[config.mk]
export PLATFORM = asap7
export DESIGN_NAME = sma_stream
export DESIGN_NICKNAME = d
export VERILOG_FILES = /design/src/rtl/sma_stream.sv
export SDC_FILE = /design/constraint.sdc
export NUM_CORES = 1
export LEC_CHECK = 0
export BUFFER_PORTS_ARGS = -buffer_cell BUFx2_ASAP7_75t_R
export CAP_MARGIN = 25
export CORE_UTILIZATION = 28
export CORNER = WC
export DETAILED_ROUTE_END_ITERATION = 16
export HOLD_SLACK_MARGIN = 15.0
export PLACE_DENSITY = 0.54
export SLEW_MARGIN = 20
export SYNTH_ARGS = -nofsm -noshare
export SYNTH_HDL_FRONTEND = slang
export SYNTH_SLANG_ARGS = --single-unit
[constraint.sdc]
# times in ps, capacitances in fF
create_clock -name clk -period 930 [get_ports clk]
set_clock_uncertainty 10 [all_clocks]
set_input_delay 186 -clock clk [delete_from_list [all_inputs] [get_ports clk]]
set_output_delay 186 -clock clk [all_outputs]
set_load 3 [all_outputs]
[src/rtl/sma_stream.sv]
// sma_stream: simple moving average over the last 2^LOG2_TAPS signed samples.
// A circular history buffer feeds a running sum. The floored average is
// delivered through a single-entry output register with valid/ready flow control.
//
// Handshake rules, identical on both sides:
//   - A transfer happens on a rising clk edge where valid && ready.
//   - valid and its data are held stable until that transfer.
//   - in_ready depends only on clear, out_valid and out_ready, never on in_valid.
module sma_stream #(
    parameter int DATA_W    = 16,
    parameter int LOG2_TAPS = 2,
    parameter int MODE      = 0
) (
    input  logic              clk,
    input  logic              rst,
    input  logic              clear,
    input  logic              in_valid,
    output logic              in_ready,
    input  logic [DATA_W-1:0] in_data,
    output logic              out_valid,
    input  logic              out_ready,
    output logic [DATA_W-1:0] out_data,
    output logic              full
);

    localparam int TAPS  = 1 << LOG2_TAPS;
    localparam int SUM_W = DATA_W + LOG2_TAPS;
    localparam int CNT_W = LOG2_TAPS + 1;
    localparam logic [CNT_W-1:0] TAPS_CNT = CNT_W'(TAPS);

    logic [DATA_W-1:0]       hist [TAPS];
    logic [LOG2_TAPS-1:0]    wp;
    logic [CNT_W-1:0]        fill;
    logic signed [SUM_W-1:0] sum;

    logic signed [SUM_W-1:0]  in_ext;
    logic signed [SUM_W-1:0]  old_ext;
    logic signed [SUM_W-1:0]  sum_next;
    logic signed [DATA_W-1:0] avg;
    logic [CNT_W-1:0]         fill_next;
    logic                     accept;
    logic                     emit;

    // The output register can take a new result when it is empty or is being popped now.
    assign in_ready = !clear && (!out_valid || out_ready);
    assign accept   = in_valid && in_ready;
    assign full     = (fill == TAPS_CNT);

    // Next running sum, floored average and fill count for the sample on in_data.
    always_comb begin
        in_ext    = {{LOG2_TAPS{in_data[DATA_W-1]}}, in_data};
        old_ext   = {{LOG2_TAPS{hist[wp][DATA_W-1]}}, hist[wp]};
        sum_next  = sum + in_ext - old_ext;
        avg       = DATA_W'(sum_next >>> LOG2_TAPS);
        fill_next = (fill == TAPS_CNT) ? fill : fill + CNT_W'(1);
        emit      = accept && ((MODE == 0) || (fill_next == TAPS_CNT));
    end

    // Window state: history buffer, write pointer, running sum and fill count.
    always_ff @(posedge clk or negedge rst) begin
        if (!rst) begin
            for (int i = 0; i < TAPS; i++) hist[i] <= '0;
            wp   <= '0;
            sum  <= '0;
            fill <= '0;
        end else if (clear) begin
            for (int i = 0; i < TAPS; i++) hist[i] <= '0;
            wp   <= '0;
            sum  <= '0;
            fill <= '0;
        end else if (accept) begin
            hist[wp] <= in_data;
            wp       <= wp + LOG2_TAPS'(1);
            sum      <= sum_next;
            fill     <= fill_next;
        end
    end

    // Single-entry output register. A pop and a load in the same cycle leave no bubble.
    always_ff @(posedge clk or negedge rst) begin
        if (!rst) begin
            out_valid <= 1'b0;
            out_data  <= '0;
        end else if (clear) begin
            out_valid <= 1'b0;
        end else if (emit) begin
            out_valid <= 1'b1;
            out_data  <= avg;
        end else if (out_ready) begin
            out_valid <= 1'b0;
        end
    end

endmodule
[asap7_excerpts/config.mk]
# From asap7/config.mk (excerpt)
# The design's config.mk overrides what is set with ?=.
export DONT_USE_CELLS          = *x1p*_ASAP7* *xp*_ASAP7*
export DONT_USE_CELLS          += SDF* ICG*
export MIN_ROUTING_LAYER       ?= M2
export MIN_CLK_ROUTING_LAYER   ?= M4
export MAX_ROUTING_LAYER       ?= M7
[asap7_excerpts/tech.lef]
# From asap7/lef/asap7_tech_1x_201209.lef (excerpt)
LAYER M1
  TYPE ROUTING ;
  DIRECTION VERTICAL ;
  PITCH 0.036 ;
  WIDTH 0.018 ;
END M1
LAYER M2
  TYPE ROUTING ;
  DIRECTION HORIZONTAL ;
  WIDTH 0.018 ;
  PITCH 0.045 0.036 ;
END M2
LAYER M3
  TYPE ROUTING ;
  DIRECTION VERTICAL ;
  PITCH 0.036 ;
  WIDTH 0.018 ;
END M3
LAYER M4
  TYPE ROUTING ;
  DIRECTION HORIZONTAL ;
  PITCH 0.048 ;
  WIDTH 0.024 ;
END M4
LAYER M5
  TYPE ROUTING ;
  DIRECTION VERTICAL ;
  PITCH 0.048 ;
  WIDTH 0.024 ;
END M5
LAYER M6
  TYPE ROUTING ;
  DIRECTION HORIZONTAL ;
  PITCH 0.064 ;
  WIDTH 0.032 ;
END M6
LAYER M7
  TYPE ROUTING ;
  DIRECTION VERTICAL ;
  PITCH 0.064 ;
  WIDTH 0.032 ;
  TYPE ROUTING ;
  DIRECTION VERTICAL ;
END M7
# From asap7/lef/asap7sc7p5t_28_R_1x_220121a.lef (excerpt)
SITE asap7sc7p5t
  CLASS CORE ;
  SIZE 0.054 BY 0.270 ;
END asap7sc7p5t
[asap7_excerpts/setRC.tcl]
# From asap7/setRC.tcl (excerpt)
# kohm/um and fF/um, for estimates until the routed wires are extracted.
set_layer_rc -layer M2 -resistance 4.62311E-02 -capacitance 1.84542E-01
set_layer_rc -layer M3 -resistance 3.63251E-02 -capacitance 1.53955E-01
set_layer_rc -layer M4 -resistance 2.03083E-02 -capacitance 1.89434E-01
set_layer_rc -layer M5 -resistance 1.93005E-02 -capacitance 1.71593E-01
set_layer_rc -layer M6 -resistance 1.18619E-02 -capacitance 1.76146E-01
set_layer_rc -layer M7 -resistance 1.25311E-02 -capacitance 1.47030E-01
set_wire_rc -signal -resistance 3.23151E-02 -capacitance 1.73323E-01
set_wire_rc -clock -resistance 5.13971E-02 -capacitance 1.44549E-01
[asap7_excerpts/cells.lib]
/* Parts of the Liberty data used for synthesis and timing (excerpt, values as in the source).
   Cells: for some kinds of gate, the type with the most instances after synthesis (run 1). It also
   covers part of the worst setup path after synthesis (run 1). Some of that path's arcs have their
   delay table, with only the index points near the path's slews and loads. Of an arc's conditions,
   only those that set its delay on the path are kept. Units and nominal conditions, the same in
   each file, are given once. Everything else is left out. */
/* asap7/lib/NLDM/asap7sc7p5t_AO_RVT_SS_nldm_211120.lib.gz */
library (asap7sc7p5t_AO_RVT_SS_nldm_211120) {
  delay_model : table_lookup;
  capacitive_load_unit (1,ff);
  leakage_power_unit : "1pW";
  time_unit : "1ps";
  voltage_unit : "1V";
  input_threshold_pct_fall : 50;
  input_threshold_pct_rise : 50;
  nom_temperature : 100;
  nom_voltage : 0.63;
  output_threshold_pct_fall : 50;
  output_threshold_pct_rise : 50;
  slew_lower_threshold_pct_fall : 10;
  slew_lower_threshold_pct_rise : 10;
  slew_upper_threshold_pct_fall : 90;
  slew_upper_threshold_pct_rise : 90;
  operating_conditions (PVT_0P63V_100C) {
    process : 1;
    temperature : 100;
    voltage : 0.63;
  }
  lu_table_template (delay_template_7x7_x1) {
    variable_1 : input_net_transition;
    variable_2 : total_output_net_capacitance;
  }
  cell (AOI21x1_ASAP7_75t_R) {
    area : 0.11664;
    pin (Y) {
      direction : output;
      function : "(!A1 * !B) + (!A2 * !B)";
      timing () {
        related_pin : "A1";
        timing_sense : negative_unate;
        timing_type : combinational;
        cell_rise (delay_template_7x7_x1) {
          index_1 ("20, 40");
          index_2 ("0.72, 1.44, 2.88");
          values ( \
            "18.0804, 22.9073, 32.2839", \
            "21.5428, 27.2015, 37.0366" \
          );
        }
      }
    }
    pin (A1) {
      direction : input;
      capacitance : 1.02945;
      rise_capacitance : 1.02081;
      fall_capacitance : 1.02945;
    }
    pin (A2) {
      direction : input;
      capacitance : 0.885352;
      rise_capacitance : 0.885352;
      fall_capacitance : 0.883103;
    }
    pin (B) {
      direction : input;
      capacitance : 1.06635;
      rise_capacitance : 1.06635;
      fall_capacitance : 1.06424;
    }
  }
}
/* asap7/lib/NLDM/asap7sc7p5t_INVBUF_RVT_SS_nldm_220122.lib.gz */
library (asap7sc7p5t_INVBUF_RVT_SS_nldm_211120) {
  lu_table_template (delay_template_7x7_x1) {
    variable_1 : input_net_transition;
    variable_2 : total_output_net_capacitance;
  }
  cell (BUFx2_ASAP7_75t_R) {
    area : 0.0729;
    leakage_power () {
      value : 1885.9;
    }
    pin (Y) {
      direction : output;
      function : "A";
      timing () {
        related_pin : "A";
        timing_sense : positive_unate;
        timing_type : combinational;
        cell_rise (delay_template_7x7_x1) {
          index_1 ("20, 40, 80");
          index_2 ("1.44, 2.88, 5.76, 11.52");
          values ( \
            "29.897, 35.1704, 44.8399, 63.53", \
            "36.702, 41.9959, 51.6744, 70.2806", \
            "46.8935, 52.3365, 62.1418, 80.8792" \
          );
        }
      }
    }
    pin (A) {
      direction : input;
      capacitance : 0.5065;
      rise_capacitance : 0.5065;
      fall_capacitance : 0.506375;
    }
  }
  cell (INVx1_ASAP7_75t_R) {
    area : 0.04374;
    pin (Y) {
      direction : output;
      function : "!A";
      timing () {
        related_pin : "A";
        timing_sense : negative_unate;
        timing_type : combinational;
        cell_rise (delay_template_7x7_x1) {
          index_1 ("20, 40, 80");
          index_2 ("0.72, 1.44, 2.88");
          values ( \
            "15.21, 20.0288, 29.3156", \
            "20.1677, 26.8262, 36.9058", \
            "26.7299, 36.0015, 49.924" \
          );
        }
      }
    }
    pin (A) {
      direction : input;
      capacitance : 0.578766;
      rise_capacitance : 0.578766;
      fall_capacitance : 0.578112;
    }
  }
}
/* asap7/lib/NLDM/asap7sc7p5t_OA_RVT_SS_nldm_211120.lib.gz */
library (asap7sc7p5t_OA_RVT_SS_nldm_211120) {
  lu_table_template (delay_template_7x7_x1) {
    variable_1 : input_net_transition;
    variable_2 : total_output_net_capacitance;
  }
  cell (OA21x2_ASAP7_75t_R) {
    area : 0.10206;
    pin (Y) {
      direction : output;
      function : "(A1 * B) + (A2 * B)";
      timing () {
        related_pin : "A1";
        timing_sense : positive_unate;
        timing_type : combinational;
        cell_rise (delay_template_7x7_x1) {
          index_1 ("20, 40");
          index_2 ("1.44, 2.88");
          values ( \
            "35.1807, 40.9632", \
            "41.7221, 47.4843" \
          );
        }
      }
    }
    pin (A1) {
      direction : input;
      capacitance : 0.513005;
      rise_capacitance : 0.508331;
      fall_capacitance : 0.513005;
    }
    pin (A2) {
      direction : input;
      capacitance : 0.542924;
      rise_capacitance : 0.542924;
      fall_capacitance : 0.542145;
    }
    pin (B) {
      direction : input;
      capacitance : 0.531608;
      rise_capacitance : 0.531608;
      fall_capacitance : 0.525547;
    }
  }
}
/* asap7/lib/NLDM/asap7sc7p5t_SEQ_RVT_SS_nldm_220123.lib */
library (asap7sc7p5t_SEQ_RVT_SS_nldm_220123) {
  lu_table_template (delay_template_7x7) {
    variable_1 : input_net_transition;
    variable_2 : total_output_net_capacitance;
  }
  cell (DFFASRHQNx1_ASAP7_75t_R) {
    area : 0.37908;
    leakage_power () {
      value : 4004.39;
    }
    pin (QN) {
      direction : output;
      function : "IQN";
      timing () {
        related_pin : "CLK";
        timing_sense : non_unate;
        timing_type : rising_edge;
        cell_rise (delay_template_7x7) {
          index_1 ("5, 10");
          index_2 ("2.88, 5.76, 11.52");
          values ( \
            "97.0244, 119.339, 158.132", \
            "98.8772, 121.191, 159.987" \
          );
        }
      }
    }
    pin (CLK) {
      direction : input;
      capacitance : 0.433982;
      rise_capacitance : 0.433982;
      fall_capacitance : 0.433396;
    }
    pin (D) {
      direction : input;
      capacitance : 0.527811;
      rise_capacitance : 0.527811;
      fall_capacitance : 0.521693;
    }
    pin (RESETN) {
      direction : input;
      capacitance : 0.704025;
      rise_capacitance : 0.704025;
      fall_capacitance : 0.701066;
    }
    pin (SETN) {
      direction : input;
      capacitance : 1.02641;
      rise_capacitance : 1.02641;
      fall_capacitance : 1.0259;
    }
    ff (IQN,IQNN) {
      clear : "!SETN";
      clocked_on : "CLK";
      next_state : "!D";
      preset : "!RESETN";
    }
  }
}
/* asap7/lib/NLDM/asap7sc7p5t_SIMPLE_RVT_SS_nldm_211120.lib.gz */
library (asap7sc7p5t_SIMPLE_RVT_SS_nldm_211120) {
  lu_table_template (delay_template_7x7_x1) {
    variable_1 : input_net_transition;
    variable_2 : total_output_net_capacitance;
  }
  cell (FAx1_ASAP7_75t_R) {
    area : 0.20412;
    pin (CON) {
      direction : output;
      function : "(!A * !B) + (!A * !CI) + (!B * !CI)";
      timing () {
        related_pin : "B";
        timing_sense : negative_unate;
        timing_type : combinational;
        when : "(A * !CI)";
        cell_fall (delay_template_7x7_x1) {
          index_1 ("40, 80");
          index_2 ("0.72, 1.44, 2.88, 5.76");
          values ( \
            "33.8558, 40.5601, 53.4669, 78.4952", \
            "44.6751, 53.2477, 67.4254, 92.7212" \
          );
        }
      }
    }
    pin (SN) {
      direction : output;
      function : "(A * B * !CI) + (A * !B * CI) + (!A * B * CI) + (!A * !B * !CI)";
    }
    pin (A) {
      direction : input;
      capacitance : 1.68142;
      rise_capacitance : 1.68142;
      fall_capacitance : 1.67812;
    }
    pin (B) {
      direction : input;
      capacitance : 1.83977;
      rise_capacitance : 1.83875;
      fall_capacitance : 1.83977;
    }
    pin (CI) {
      direction : input;
      capacitance : 1.3961;
      rise_capacitance : 1.3915;
      fall_capacitance : 1.3961;
    }
  }
  cell (NAND2x1_ASAP7_75t_R) {
    area : 0.08748;
    leakage_power () {
      value : 1019.9;
    }
    pin (Y) {
      direction : output;
      function : "(!A) + (!B)";
    }
    pin (A) {
      direction : input;
      capacitance : 0.924899;
      rise_capacitance : 0.924899;
      fall_capacitance : 0.89242;
    }
    pin (B) {
      direction : input;
      capacitance : 0.924444;
      rise_capacitance : 0.924352;
      fall_capacitance : 0.924444;
    }
  }
}
The excerpt's cells in the synthesized netlist (run 1)
{"cell_type": "DFFASRHQNx1", "n": 104, "total_area_um2": 39.424}
{"cell_type": "BUFx2", "n": 80, "total_area_um2": 5.832}
{"cell_type": "NAND2x1", "n": 66, "total_area_um2": 5.774}
{"cell_type": "INVx1", "n": 60, "total_area_um2": 2.624}
{"cell_type": "OA21x2", "n": 24, "total_area_um2": 2.449}
{"cell_type": "FAx1", "n": 17, "total_area_um2": 3.470}
{"cell_type": "AOI21x1", "n": 10, "total_area_um2": 1.166}
{"cell_type": "other types (25)", "n": 311, "total_area_um2": 34.628}
{"cell_type": "total", "n": 672, "total_area_um2": 95.368}

Worst setup path after synthesis (run 1), arc by arc
Ideal clock, no wire load.
{"block": "synth_path_start", "kind": "register to register", "launch_clk_at_ps": 0.0}
{"cell_type": "DFFASRHQNx1", "pins": "CLK->QN", "edge_in_out": "rise->rise", "input_slew_ps": 0.0, "fanout": 7, "output_load_fF": 4.03, "cell_delay_ps": 104.1, "out_arrival_ps": 104.1}
{"cell_type": "BUFx2", "pins": "A->Y", "edge_in_out": "rise->rise", "input_slew_ps": 77.6, "fanout": 10, "output_load_fF": 7.58, "cell_delay_ps": 67.4, "out_arrival_ps": 171.5}
{"cell_type": "BUFx2", "pins": "A->Y", "edge_in_out": "rise->rise", "input_slew_ps": 60.0, "fanout": 10, "output_load_fF": 4.65, "cell_delay_ps": 53.1, "out_arrival_ps": 224.6}
{"cell_type": "OR2x2", "pins": "A->Y", "edge_in_out": "rise->rise", "input_slew_ps": 39.6, "fanout": 1, "output_load_fF": 1.17, "cell_delay_ps": 38.1, "out_arrival_ps": 262.7}
{"cell_type": "OAI21x1", "pins": "B->Y", "edge_in_out": "rise->fall", "input_slew_ps": 16.0, "fanout": 1, "output_load_fF": 0.53, "cell_delay_ps": 14.1, "out_arrival_ps": 276.8}
{"cell_type": "AO21x1", "pins": "A2->Y", "edge_in_out": "fall->fall", "input_slew_ps": 18.9, "fanout": 1, "output_load_fF": 1.40, "cell_delay_ps": 36.7, "out_arrival_ps": 313.5}
{"cell_type": "FAx1", "pins": "CI->CON", "edge_in_out": "fall->rise", "input_slew_ps": 21.9, "fanout": 5, "output_load_fF": 3.07, "cell_delay_ps": 63.2, "out_arrival_ps": 376.7}
{"cell_type": "FAx1", "pins": "CON->SN", "edge_in_out": "rise->fall", "input_slew_ps": 120.4, "fanout": 3, "output_load_fF": 1.89, "cell_delay_ps": 52.5, "out_arrival_ps": 429.1}
{"cell_type": "INVx1", "pins": "A->Y", "edge_in_out": "fall->rise", "input_slew_ps": 71.7, "fanout": 1, "output_load_fF": 1.84, "cell_delay_ps": 37.7, "out_arrival_ps": 466.8}
{"cell_type": "FAx1", "pins": "B->CON", "edge_in_out": "rise->fall", "input_slew_ps": 45.5, "fanout": 2, "output_load_fF": 1.95, "cell_delay_ps": 46.9, "out_arrival_ps": 513.8}
{"cell_type": "MAJx2", "pins": "B->Y", "edge_in_out": "fall->fall", "input_slew_ps": 58.7, "fanout": 1, "output_load_fF": 0.88, "cell_delay_ps": 56.5, "out_arrival_ps": 570.3}
{"cell_type": "MAJx2", "pins": "C->Y", "edge_in_out": "fall->fall", "input_slew_ps": 18.5, "fanout": 2, "output_load_fF": 1.32, "cell_delay_ps": 44.7, "out_arrival_ps": 614.9}
{"cell_type": "AO32x1", "pins": "A3->Y", "edge_in_out": "fall->fall", "input_slew_ps": 20.4, "fanout": 2, "output_load_fF": 1.22, "cell_delay_ps": 52.3, "out_arrival_ps": 667.2}
{"cell_type": "AO221x1", "pins": "B2->Y", "edge_in_out": "fall->fall", "input_slew_ps": 23.5, "fanout": 3, "output_load_fF": 2.44, "cell_delay_ps": 58.4, "out_arrival_ps": 725.6}
{"cell_type": "AOI21x1", "pins": "A1->Y", "edge_in_out": "fall->rise", "input_slew_ps": 36.7, "fanout": 3, "output_load_fF": 1.80, "cell_delay_ps": 28.9, "out_arrival_ps": 754.5}
{"cell_type": "OA21x2", "pins": "A1->Y", "edge_in_out": "rise->rise", "input_slew_ps": 37.7, "fanout": 1, "output_load_fF": 0.86, "cell_delay_ps": 38.6, "out_arrival_ps": 793.1}
{"cell_type": "XNOR2x2", "pins": "B->Y", "edge_in_out": "rise->fall", "input_slew_ps": 15.6, "fanout": 2, "output_load_fF": 1.78, "cell_delay_ps": 56.0, "out_arrival_ps": 849.1}
{"cell_type": "OAI22x1", "pins": "B1->Y", "edge_in_out": "fall->rise", "input_slew_ps": 20.6, "fanout": 1, "output_load_fF": 0.53, "cell_delay_ps": 20.3, "out_arrival_ps": 869.4}
{"block": "synth_capture", "arrival_time_ps": 869.4, "required_time_ps": 879.4, "path_slack_ps": 10.0}

==> flow_metrics.env, run 1 <==
export IMPL_status="finished clean"
export IMPL_power_frac_seq_pct=27.5
export IMPL_drt_initial_drc_count=197
export IMPL_synth_ff_type="DFFASRHQNx1"
export IMPL_max_vdd_ir_drop_mv=1.12
export IMPL_cap_violations=0
export IMPL_crit_required_ps=984
export IMPL_dp_hpwl_um=1380
export IMPL_max_freq_ghz=1.12
export IMPL_pwr_share_comb_pct=58.1
export IMPL_drive_above_1_share_pct=33.6
export IMPL_leakagePower_uw=1.02
export IMPL_vias=6266
export IMPL_cts_tree="built"
export IMPL_firstDrtPassIters=3
export IMPL_hold_path_class="flop to flop"
export IMPL_finalCritPeriodShare_pct=95.9
export IMPL_worst_setup_path_start_kind="flop"
export IMPL_async_flop_share_pct=100
export IMPL_antenna_cells=0
export IMPL_syn_area_per_cell_um2=0.142
export IMPL_place_ws_ps=-1.11
export IMPL_dp_cells=886
export IMPL_cp_arrival_ps=945
export IMPL_clk_pin_slew_ps=51
export IMPL_cts_buffer_depth=2
export IMPL_synth_cell_types=32
export IMPL_synth_top_area_share_pct=41.3
export IMPL_clockRootBuffer="BUFx4"
export IMPL_power_frac_clock_pct=14.4
export IMPL_netlist_area_um2=95.4
export IMPL_coreArea_um2=338
export IMPL_yosysWarningCount=1
export IMPL_slowest_delay_ps=129
export IMPL_rsz0062_at_grt="no"
export IMPL_areaGrowthSynthToFinish_pct=9.42
export IMPL_setup_slack_ps=38.4
export IMPL_syn_inst=672
export IMPL_grt_max_degree=59
export IMPL_tns_ps=0
export IMPL_synth_seq_area_share_pct=41.3
export IMPL_slew_viol_final=0
export IMPL_synth_most_common_cell="DFFASRHQNx1"
export IMPL_cp_max_fo=8
export IMPL_gp_congestion=0.549
export IMPL_layout_nets=800
export IMPL_wl_per_cell_um=2.16
export IMPL_placed_area_um2=102
export IMPL_synth_area_leaders="DFFASRHQNx1 (41%), OA211x2 (7.9%), BUFx2 (6.1%)"
export IMPL_start_util_pct=28.2
export IMPL_first_global_vias=5509
export IMPL_period_minus_slack_ps=892
export IMPL_io_pins=40
export IMPL_path_class="flop to flop"
export IMPL_postLayoutCellArea_um2=104
export IMPL_fin_cells=903
export IMPL_p_sw_share_pct=41.6
export IMPL_path_cells="BUFx6f -> NAND2x1 -> OA211x2 -> AO21x1 -> FAx1 -> INVx1 -> FAx1 -> MAJx2 -> MAJx2 -> AO32x1 -> AO221x1 -> AOI21x1 -> OA21x2 -> XNOR2x2 -> OAI22x1"
export IMPL_placementRows=68
export IMPL_cp_slowest_cell="FAx1"
export IMPL_p_sw_uw=168
export IMPL_portBuffers=39
export IMPL_htree_levels=3
export IMPL_setup_viol=0
export IMPL_yosysTopAreaCell="DFFASRHQNx1"
export IMPL_numCtsBuffers=9
export IMPL_die_y_um=20.5
export IMPL_crit_path_end_kind="flop"
export IMPL_vias_per_cell=6.94
export IMPL_hold_viol=0
export IMPL_cts_sinks=104
export IMPL_relSlewSlack_pct=26.6
export IMPL_die_w_um=20.5
export IMPL_synth_seq_cells=104
export IMPL_drc_errors=0
export IMPL_clk_latency_ps=102
export IMPL_synth_common_cells="DFFASRHQNx1 (104), BUFx2 (80), NAND2x1 (66), OA211x2 (65), INVx1 (60)"
export IMPL_dieArea_um2=418
export IMPL_finalWirelength_um=1950
export IMPL_grtUsageTotal_pct=5.77
export IMPL_p_int_uw=235
export IMPL_ant_nets=0
export IMPL_worst_pin_slew_ps=235
export IMPL_grt_pass1_wl_um=3010
export IMPL_power_density_nw_per_um2=3880
export IMPL_grt_overflow=0
==> cell usage in the layout, fill, tap and decap left out, drive strengths merged <==
cell,n
INV,67
NOR3,1
XNOR2,15
AO222,1
BUF,66
NAND2,66
NOR2,9
AND4,1
DFFASRHQN,104
OR2,21
AND3,13
FA,17
AOI211,1
OA21,24
OR4,2
OR3,20
OA221,1
AO21,39
AND2,26
CKINVDC,1
OA211,65
TIEHI,104
OAI22,7
OAI21,44
MAJ,12
AO32,8
AO22,1
XOR2,19
AOI21,10
AO221,2
==> logic make-up after synthesis <==
| group | Yosys count | synth area share [%] |
|---|---|---|
| compound gates | 203 | 23.8 |
| simple gates | 159 | 14.7 |
| buf+inv | 142 | 9.08 |
| flops | 104 | 41.3 |
| xor+xnor | 34 | 5.73 |
| fa+ha+maj | 29 | 5.29 |
| other cells | 1 | 0.0459 |
==> cell type report <==
cell class                      count  area [um^2]
Tap cell                          136         3.97
Inverter                           61         2.70
Fill cell                        1593          234
Sequential cell                   104         39.4
Timing Repair Buffer               57         4.56
Multi-Input combinational cell    425         47.2
Clock inverter                      7        0.991
Clock buffer                        9        0.919
Tie cell                          104         4.55
==> through the flow <==
step	util, %	hold slack (ps)	power [uW]
floorplan	-	69.6	316
global placement	30.2	74.8	349
detailed placement	30.2	74.9	350
CTS	30.8	73.9	407
global route	30.9	76.4	423
finish	30.9	72.9	405
==> sequential cells by signal (all words and copies together), names as in the netlist <==
register   cells
fill           3
hist          64
out_data      16
out_valid      1
sum           18
wp             2
==> path summary, 6_finish.rpt <==
kind	start	endpoint	slack [ps]	cells after the start
hold / removal	out_data[10]	out_data[10]	73	1
min in group asynchronous	rst	hist[12]	111	1
setup / recovery	wp[0]	sum[14]	38	15
setup reg to reg	wp[0]	sum[14]	38	15
hold reg to reg	out_data[10]	out_data[10]	73	1
max in group asynchronous	rst	sum[4]	604	2
==> metal layers <==
| metal | vias up | global-route usage (%) | wire, um |
|---|---|---|---|
| M5 | 0 | 1.68 | 50 |
| M7 | - | 0 | 0 |
| M2 | 3669 | 14.7 | 853 |
| M4 | 29 | 1.17 | 139 |
| M1 | 2271 | - | - |
| M6 | 0 | 0 | 0 |
| M3 | 297 | 10.7 | 904 |
==> critical path: cells and delay by family, from the launching register on <==
family / cells / cell delay [ps]
adder cells (fa/ha/maj): 4 / 286
XOR/XNOR: 1 / 57
AO/OA/AOI/OAI: 7 / 311
AND/OR/NAND/NOR: 1 / 14
buffers and inverters: 2 / 80
flip-flops: 1 / 95
==> what timing repair did <==
action                     CTS  global route
resized for setup            2             0
hold buffers                 0             0
setup buffers                0             1
setup endpoints to repair    2            10
==> power by group through the flow <==
stage               registers, uW  logic (uW)  clock network, uW
floorplan                     112         205                  0
global route                  113         247               62.4
detailed placement            114         236                  0
finish                        111         235               58.3
CTS                           112         236               59.4
global placement              115         235                  0
(Power assumes the default switching activity.)
==> inputs of run 2 (changes only) <==
Settings changed: PLACE_DENSITY 0.54 to 0.45.
==> run 2 against run 1 <==
Against the previous run:
- hold slack worse by 0.51 ps
- total power up 0.97%
- clock-buffer cell count up 2
- final cell count up 1.1%
- final area up 0.67%
- register-to-register slack worse by 3 ps
- critical path type unchanged
- via count down 1.4%
==> flow_metrics.env, run 2 (synthesized netlist as in run 1, its figures left out) <==
export IMPL_r2r_slack_ps=36
export IMPL_cts_hold_fix_buffers=0
export IMPL_die_w_um=20.5
export IMPL_worst_pin_slew_ps=232
export IMPL_areaGrowthSynthToFinish_pct=10.2
export IMPL_drive_above_1_share_pct=34.5
export IMPL_start_util_pct=28.2
export IMPL_grt_max_degree=66
export IMPL_cap_violations=0
export IMPL_dp_hpwl_um=1450
export IMPL_route_m3_wl_um=958
export IMPL_cp_max_fo=23
export IMPL_wl_m4_um=108
export IMPL_max_freq_ghz=1.12
export IMPL_clockRootBuffer="BUFx4"
export IMPL_layout_nets=810
export IMPL_finalWirelength_um=2060
export IMPL_slew_viol_final=0
export IMPL_antenna_cells=0
export IMPL_placementRows=68
export IMPL_crit_required_ps=998
export IMPL_finalCritPeriodShare_pct=96.2
export IMPL_path_class="flop to flop"
export IMPL_vias_per_cell=6.77
export IMPL_power_density_nw_per_um2=3890
export IMPL_hold_viol=0
export IMPL_clk_pin_slew_ps=50
export IMPL_tns_ps=0
export IMPL_status="finished clean"
export IMPL_firstDrtPassIters=4
export IMPL_relSlewSlack_pct=27.5
export IMPL_hold_ws_ps=72.4
export IMPL_htree_levels=3
export IMPL_die_y_um=20.5
export IMPL_cts_buffer_depth=2
export IMPL_io_pins=40
export IMPL_cts_sinks=104
export IMPL_grtUsageTotal_pct=6.17
export IMPL_cp_arrival_ps=962
export IMPL_coreArea_um2=338
export IMPL_grt_pass1_wl_um=3180
export IMPL_largest_register="hist"
export IMPL_cts_tree="built"
export IMPL_leakagePower_uw=1.03
export IMPL_largest_reg_flops=64
export IMPL_wl_m2_um=955
export IMPL_top_layer_used="M5"
export IMPL_max_vdd_ir_drop_mv=0.952
export IMPL_grt_overflow=0
export IMPL_seqCellArea_um2=39.4
export IMPL_portBuffers=39
export IMPL_rsz0062_at_grt="no"
export IMPL_numCtsBuffers=9
export IMPL_fillers=1635
export IMPL_multiInputGateArea_um2=47.2
export IMPL_first_global_vias=5544
export IMPL_worst_setup_path_start_kind="flop"
export IMPL_final_cell_mix="DFFASRHQNx1 (104), TIEHIx1 (104), NAND2x1 (66)"
export IMPL_drc_errors=0
export IMPL_crit_path_end_kind="flop"
export IMPL_period_minus_slack_ps=894
export IMPL_setup_viol=0
export IMPL_clk_latency_ps=101
export IMPL_drt_initial_drc_count=190
export IMPL_gp_congestion=0.569
export IMPL_top_regs="hist x64, sum x18, out_data x16"
export IMPL_vias=6181
export IMPL_hold_path_class="flop to flop"
export IMPL_ant_nets=0
export IMPL_wl_per_cell_um=2.26
export IMPL_dieArea_um2=418
[run 2: cell type report]
| type | count | share of cell area (%) |
|---|---|---|
| Sequential cell | 104 | 37.5 |
| Multi-Input combinational cell | 425 | 45.0 |
| Tie cell | 104 | 4.33 |
| Timing Repair Buffer | 67 | 5.05 |
| Inverter | 61 | 2.57 |
| Tap cell | 136 | 3.78 |
| Clock buffer | 11 | 1.14 |
| Clock inverter | 5 | 0.638 |
[run 2: worst paths after layout]
path,end,from,cells past startpoint
max,sum[13],wp[0],13
min,out_data[8],out_data[8],1
max reg2reg,sum[13],wp[0],13
min reg2reg,out_data[8],out_data[8],1
max in group asynchronous,sum[2],rst,2
min in group asynchronous,hist[26],rst,1
[run 2: what timing repair did]
action                     CTS  global route
setup buffers                0             5
setup endpoints to repair    0             5
gates resized for setup      0             0
[run 2: per-layer routing]
metal  up-vias  GRT usage, %
M1        2291             -
M2        3647          15.7
M3         216          11.5
M4          27          1.51
M5           0          1.52
M6           0             0
M7           -             0
[run 2: critical path, cell delays in order, from the launching register on]
cell	delay, ps
DFFASRHQNx1	131
BUFx2	96
NAND2x1	24
OA211x2	56
AO21x1	43
FAx1	128
XOR2x2	69
AND2x2	36
AO221x1	49
AO21x1	53
OR3x1	50
OA21x2	38
XOR2x2	51
AO21x1	28
[run 2: stage by stage]
stage | area, um^2 | instances | total power, uW | util, % | setup WS, ps
after floorplan | 99.9 | 775 | 316 | - | 9.95
after global placement | 102 | 888 | 352 | 30.3 | 35.7
after detailed placement | 103 | 890 | 352 | 30.3 | 27.6
after CTS | 104 | 906 | 410 | 30.9 | 23.1
after global routing | 105 | 913 | 428 | 31.1 | 5.79
final | 105 | 913 | 409 | 31.1 | 35.7
[run 2: power breakdown]
| part | total (uW) | switching (uW) | internal, uW |
|---|---|---|---|
| clock network | 58.2 | 37.6 | 20.6 |
| registers | 112 | 14.8 | 96.5 |
| logic | 239 | 115 | 123 |
| total | 409 | 168 | 240 |
==> inputs of run 3 (changes only) <==
--- a/config.mk
+++ b/config.mk
@@ -9,3 +9,3 @@
 export CAP_MARGIN = 25
-export CORE_UTILIZATION = 28
+export CORE_UTILIZATION = 56
 export CORNER = WC
@@ -13,3 +13,4 @@
 export HOLD_SLACK_MARGIN = 15.0
-export PLACE_DENSITY = 0.45
+export MAX_ROUTING_LAYER = M5
+export PLACE_DENSITY = 0.78
 export SLEW_MARGIN = 20
==> constraint.sdc (replaced) <==
# times in ps, capacitances in fF
create_clock -name clk -period 930 [get_ports clk]
set_clock_uncertainty 10 [all_clocks]
set_input_delay 0 -clock clk [delete_from_list [all_inputs] [get_ports clk]]
set_output_delay 0 -clock clk [all_outputs]
set_load 3 [all_outputs]
==> run 3 against run 2 <==
Against the previous run:
- setup slack is essentially flat
- fmax is essentially flat
- first-iteration DRC count grew 4.7%
- combinational power is essentially flat
- final area grew 4.8%
- highest routed layer unchanged
- sequential share of layout area shrank 1.7 points
- hold slack lost 49 ps
- largest power group unchanged
- sequential power is essentially flat
- clock-buffer cell count is the same
- non-clock buffer count grew 83
- wire length shrank 11%
- sequential cell count is the same
==> flow_metrics.env, run 3 (synthesized netlist as in run 1, its figures left out) <==
export IMPL_setup_slack_ps=35.6
export IMPL_dieArea_um2=226
export IMPL_hold_viol=0
export IMPL_crit_path_end_kind="flop"
export IMPL_gp_congestion=0.609
export IMPL_coreArea_um2=169
export IMPL_vias_per_cell=7.02
export IMPL_leakagePower_uw=1.13
export IMPL_drt_initial_drc_count=199
export IMPL_finalWirelength_um=1830
export IMPL_grtUsageTotal_pct=13.0
export IMPL_hold_path_class="primary input to flop"
export IMPL_post_cts_setup_buffer_count=0
export IMPL_period_minus_slack_ps=894
export IMPL_clockRootBuffer="BUFx4"
export IMPL_layout_nets=893
export IMPL_dp_hpwl_um=1270
export IMPL_cp_arrival_ps=947
export IMPL_fillers=816
export IMPL_placementRows=48
export IMPL_final_cell_mix="BUFx2 (142), DFFASRHQNx1 (104), TIEHIx1 (104)"
export IMPL_power_total_uw=409
export IMPL_power_density_nw_per_um2=3720
export IMPL_numCtsBuffers=9
export IMPL_max_freq_ghz=1.12
export IMPL_grt_pass1_wl_um=2980
export IMPL_cp_max_fo=21
export IMPL_layout_commonest_cell="BUFx2"
export IMPL_hold_ws_ps=23.7
export IMPL_htree_levels=3
export IMPL_drc_errors=0
export IMPL_status="finished clean"
export IMPL_largest_reg_flops=64
export IMPL_start_util_pct=56.5
export IMPL_ant_nets=0
export IMPL_top_regs="hist x64, sum x18, out_data x16"
export IMPL_antenna_cells=0
export IMPL_areaGrowthSynthToFinish_pct=15.4
export IMPL_io_pins=40
export IMPL_rsz0062_at_grt="no"
export IMPL_clk_pin_slew_ps=47
export IMPL_portBuffers=39
export IMPL_die_y_um=15.0
export IMPL_drive_above_1_share_pct=40.8
export IMPL_largest_register="hist"
export IMPL_clk_latency_ps=99
export IMPL_relSlewSlack_pct=27.2
export IMPL_placed_area_um2=101
export IMPL_tns_ps=0
export IMPL_cts_buffer_depth=2
export IMPL_slew_viol_final=0
export IMPL_wl_per_cell_um=1.91
export IMPL_cap_violations=0
export IMPL_die_w_um=15.0
export IMPL_setup_viol=0
export IMPL_crit_required_ps=983
export IMPL_finalCritPeriodShare_pct=96.2
export IMPL_worst_pin_slew_ps=233
export IMPL_postLayoutCellArea_um2=110
export IMPL_path_class="flop to flop"
export IMPL_grt_max_degree=71
export IMPL_worst_setup_path_start_kind="flop"
export IMPL_cts_tree="built"
export IMPL_grt_overflow=0
export IMPL_first_global_vias=5924
export IMPL_firstDrtPassIters=4
export IMPL_max_vdd_ir_drop_mv=1.62
export IMPL_place_ws_ps=53.2
export IMPL_vias=6714
export IMPL_cts_sinks=104
run 3: through the flow:
step	std cells	utilization, %
6_report	956	65.3
5_1_grt	956	65.3
4_1_cts	950	64.8
3_5_place_dp	843	59.7
3_3_place_gp	843	59.7
2_1_floorplan	775	-
run 3: repair_timing:
action                    4_1_cts  5_1_grt
gates resized for setup         0        0
hold buffers                   91        2
hold endpoints to repair      106       10
run 3: final cells by class:
| cell class | count | area, um^2 | share of cell area [%] |
|---|---|---|---|
| Multi-Input combinational cell | 425 | 47.2 | 42.9 |
| Sequential cell | 104 | 39.4 | 35.8 |
| Timing Repair Buffer | 150 | 11.4 | 10.4 |
| Tie cell | 104 | 4.55 | 4.13 |
| Tap cell | 96 | 2.80 | 2.54 |
| Inverter | 61 | 2.70 | 2.45 |
| Clock buffer | 11 | 1.27 | 1.15 |
| Clock inverter | 5 | 0.671 | 0.609 |
run 3: worst max-delay path, stage by stage (launching register included):
cell and delay, ps:
DFFASRHQNx1 97, BUFx6f 46, NAND2x1 18, OA211x2 54
AO21x1 41, FAx1 123, INVx1 38, FAx1 50
MAJx2 58, MAJx2 47, AO32x1 56, AO221x1 63
AOI21x1 33, OA21x2 40, XNOR2x2 57, OAI22x1 22
run 3: final timing paths:
path | from | endpoint | slack, ps | depth (start not counted)
max in group asynchronous | rst | hist[17] | 795 | 6
worst max-delay path | wp[0] | sum[14] | 36 | 15
worst min register to register | out_data[2] | out_data[2] | 73 | 1
min in group asynchronous | rst | sum[9] | 30 | 6
worst max register to register | wp[0] | sum[14] | 36 | 15
worst min-delay path | out_ready | sum[0] | 24 | 5
run 3: per-layer routing:
metal	GRT usage, %	wire [um]
M7	-	0
M6	-	0
M5	2.46	41
M4	1.95	185
M3	19.3	914
M2	25.4	688
run 3: power breakdown:
part | internal [uW] | switching (uW) | total, uW
Sequential | 96.5 | 14.8 | 112
Combinational | 124 | 116 | 240
Clock | 21.9 | 35.7 | 57.7
Total | 242 | 166 | 409
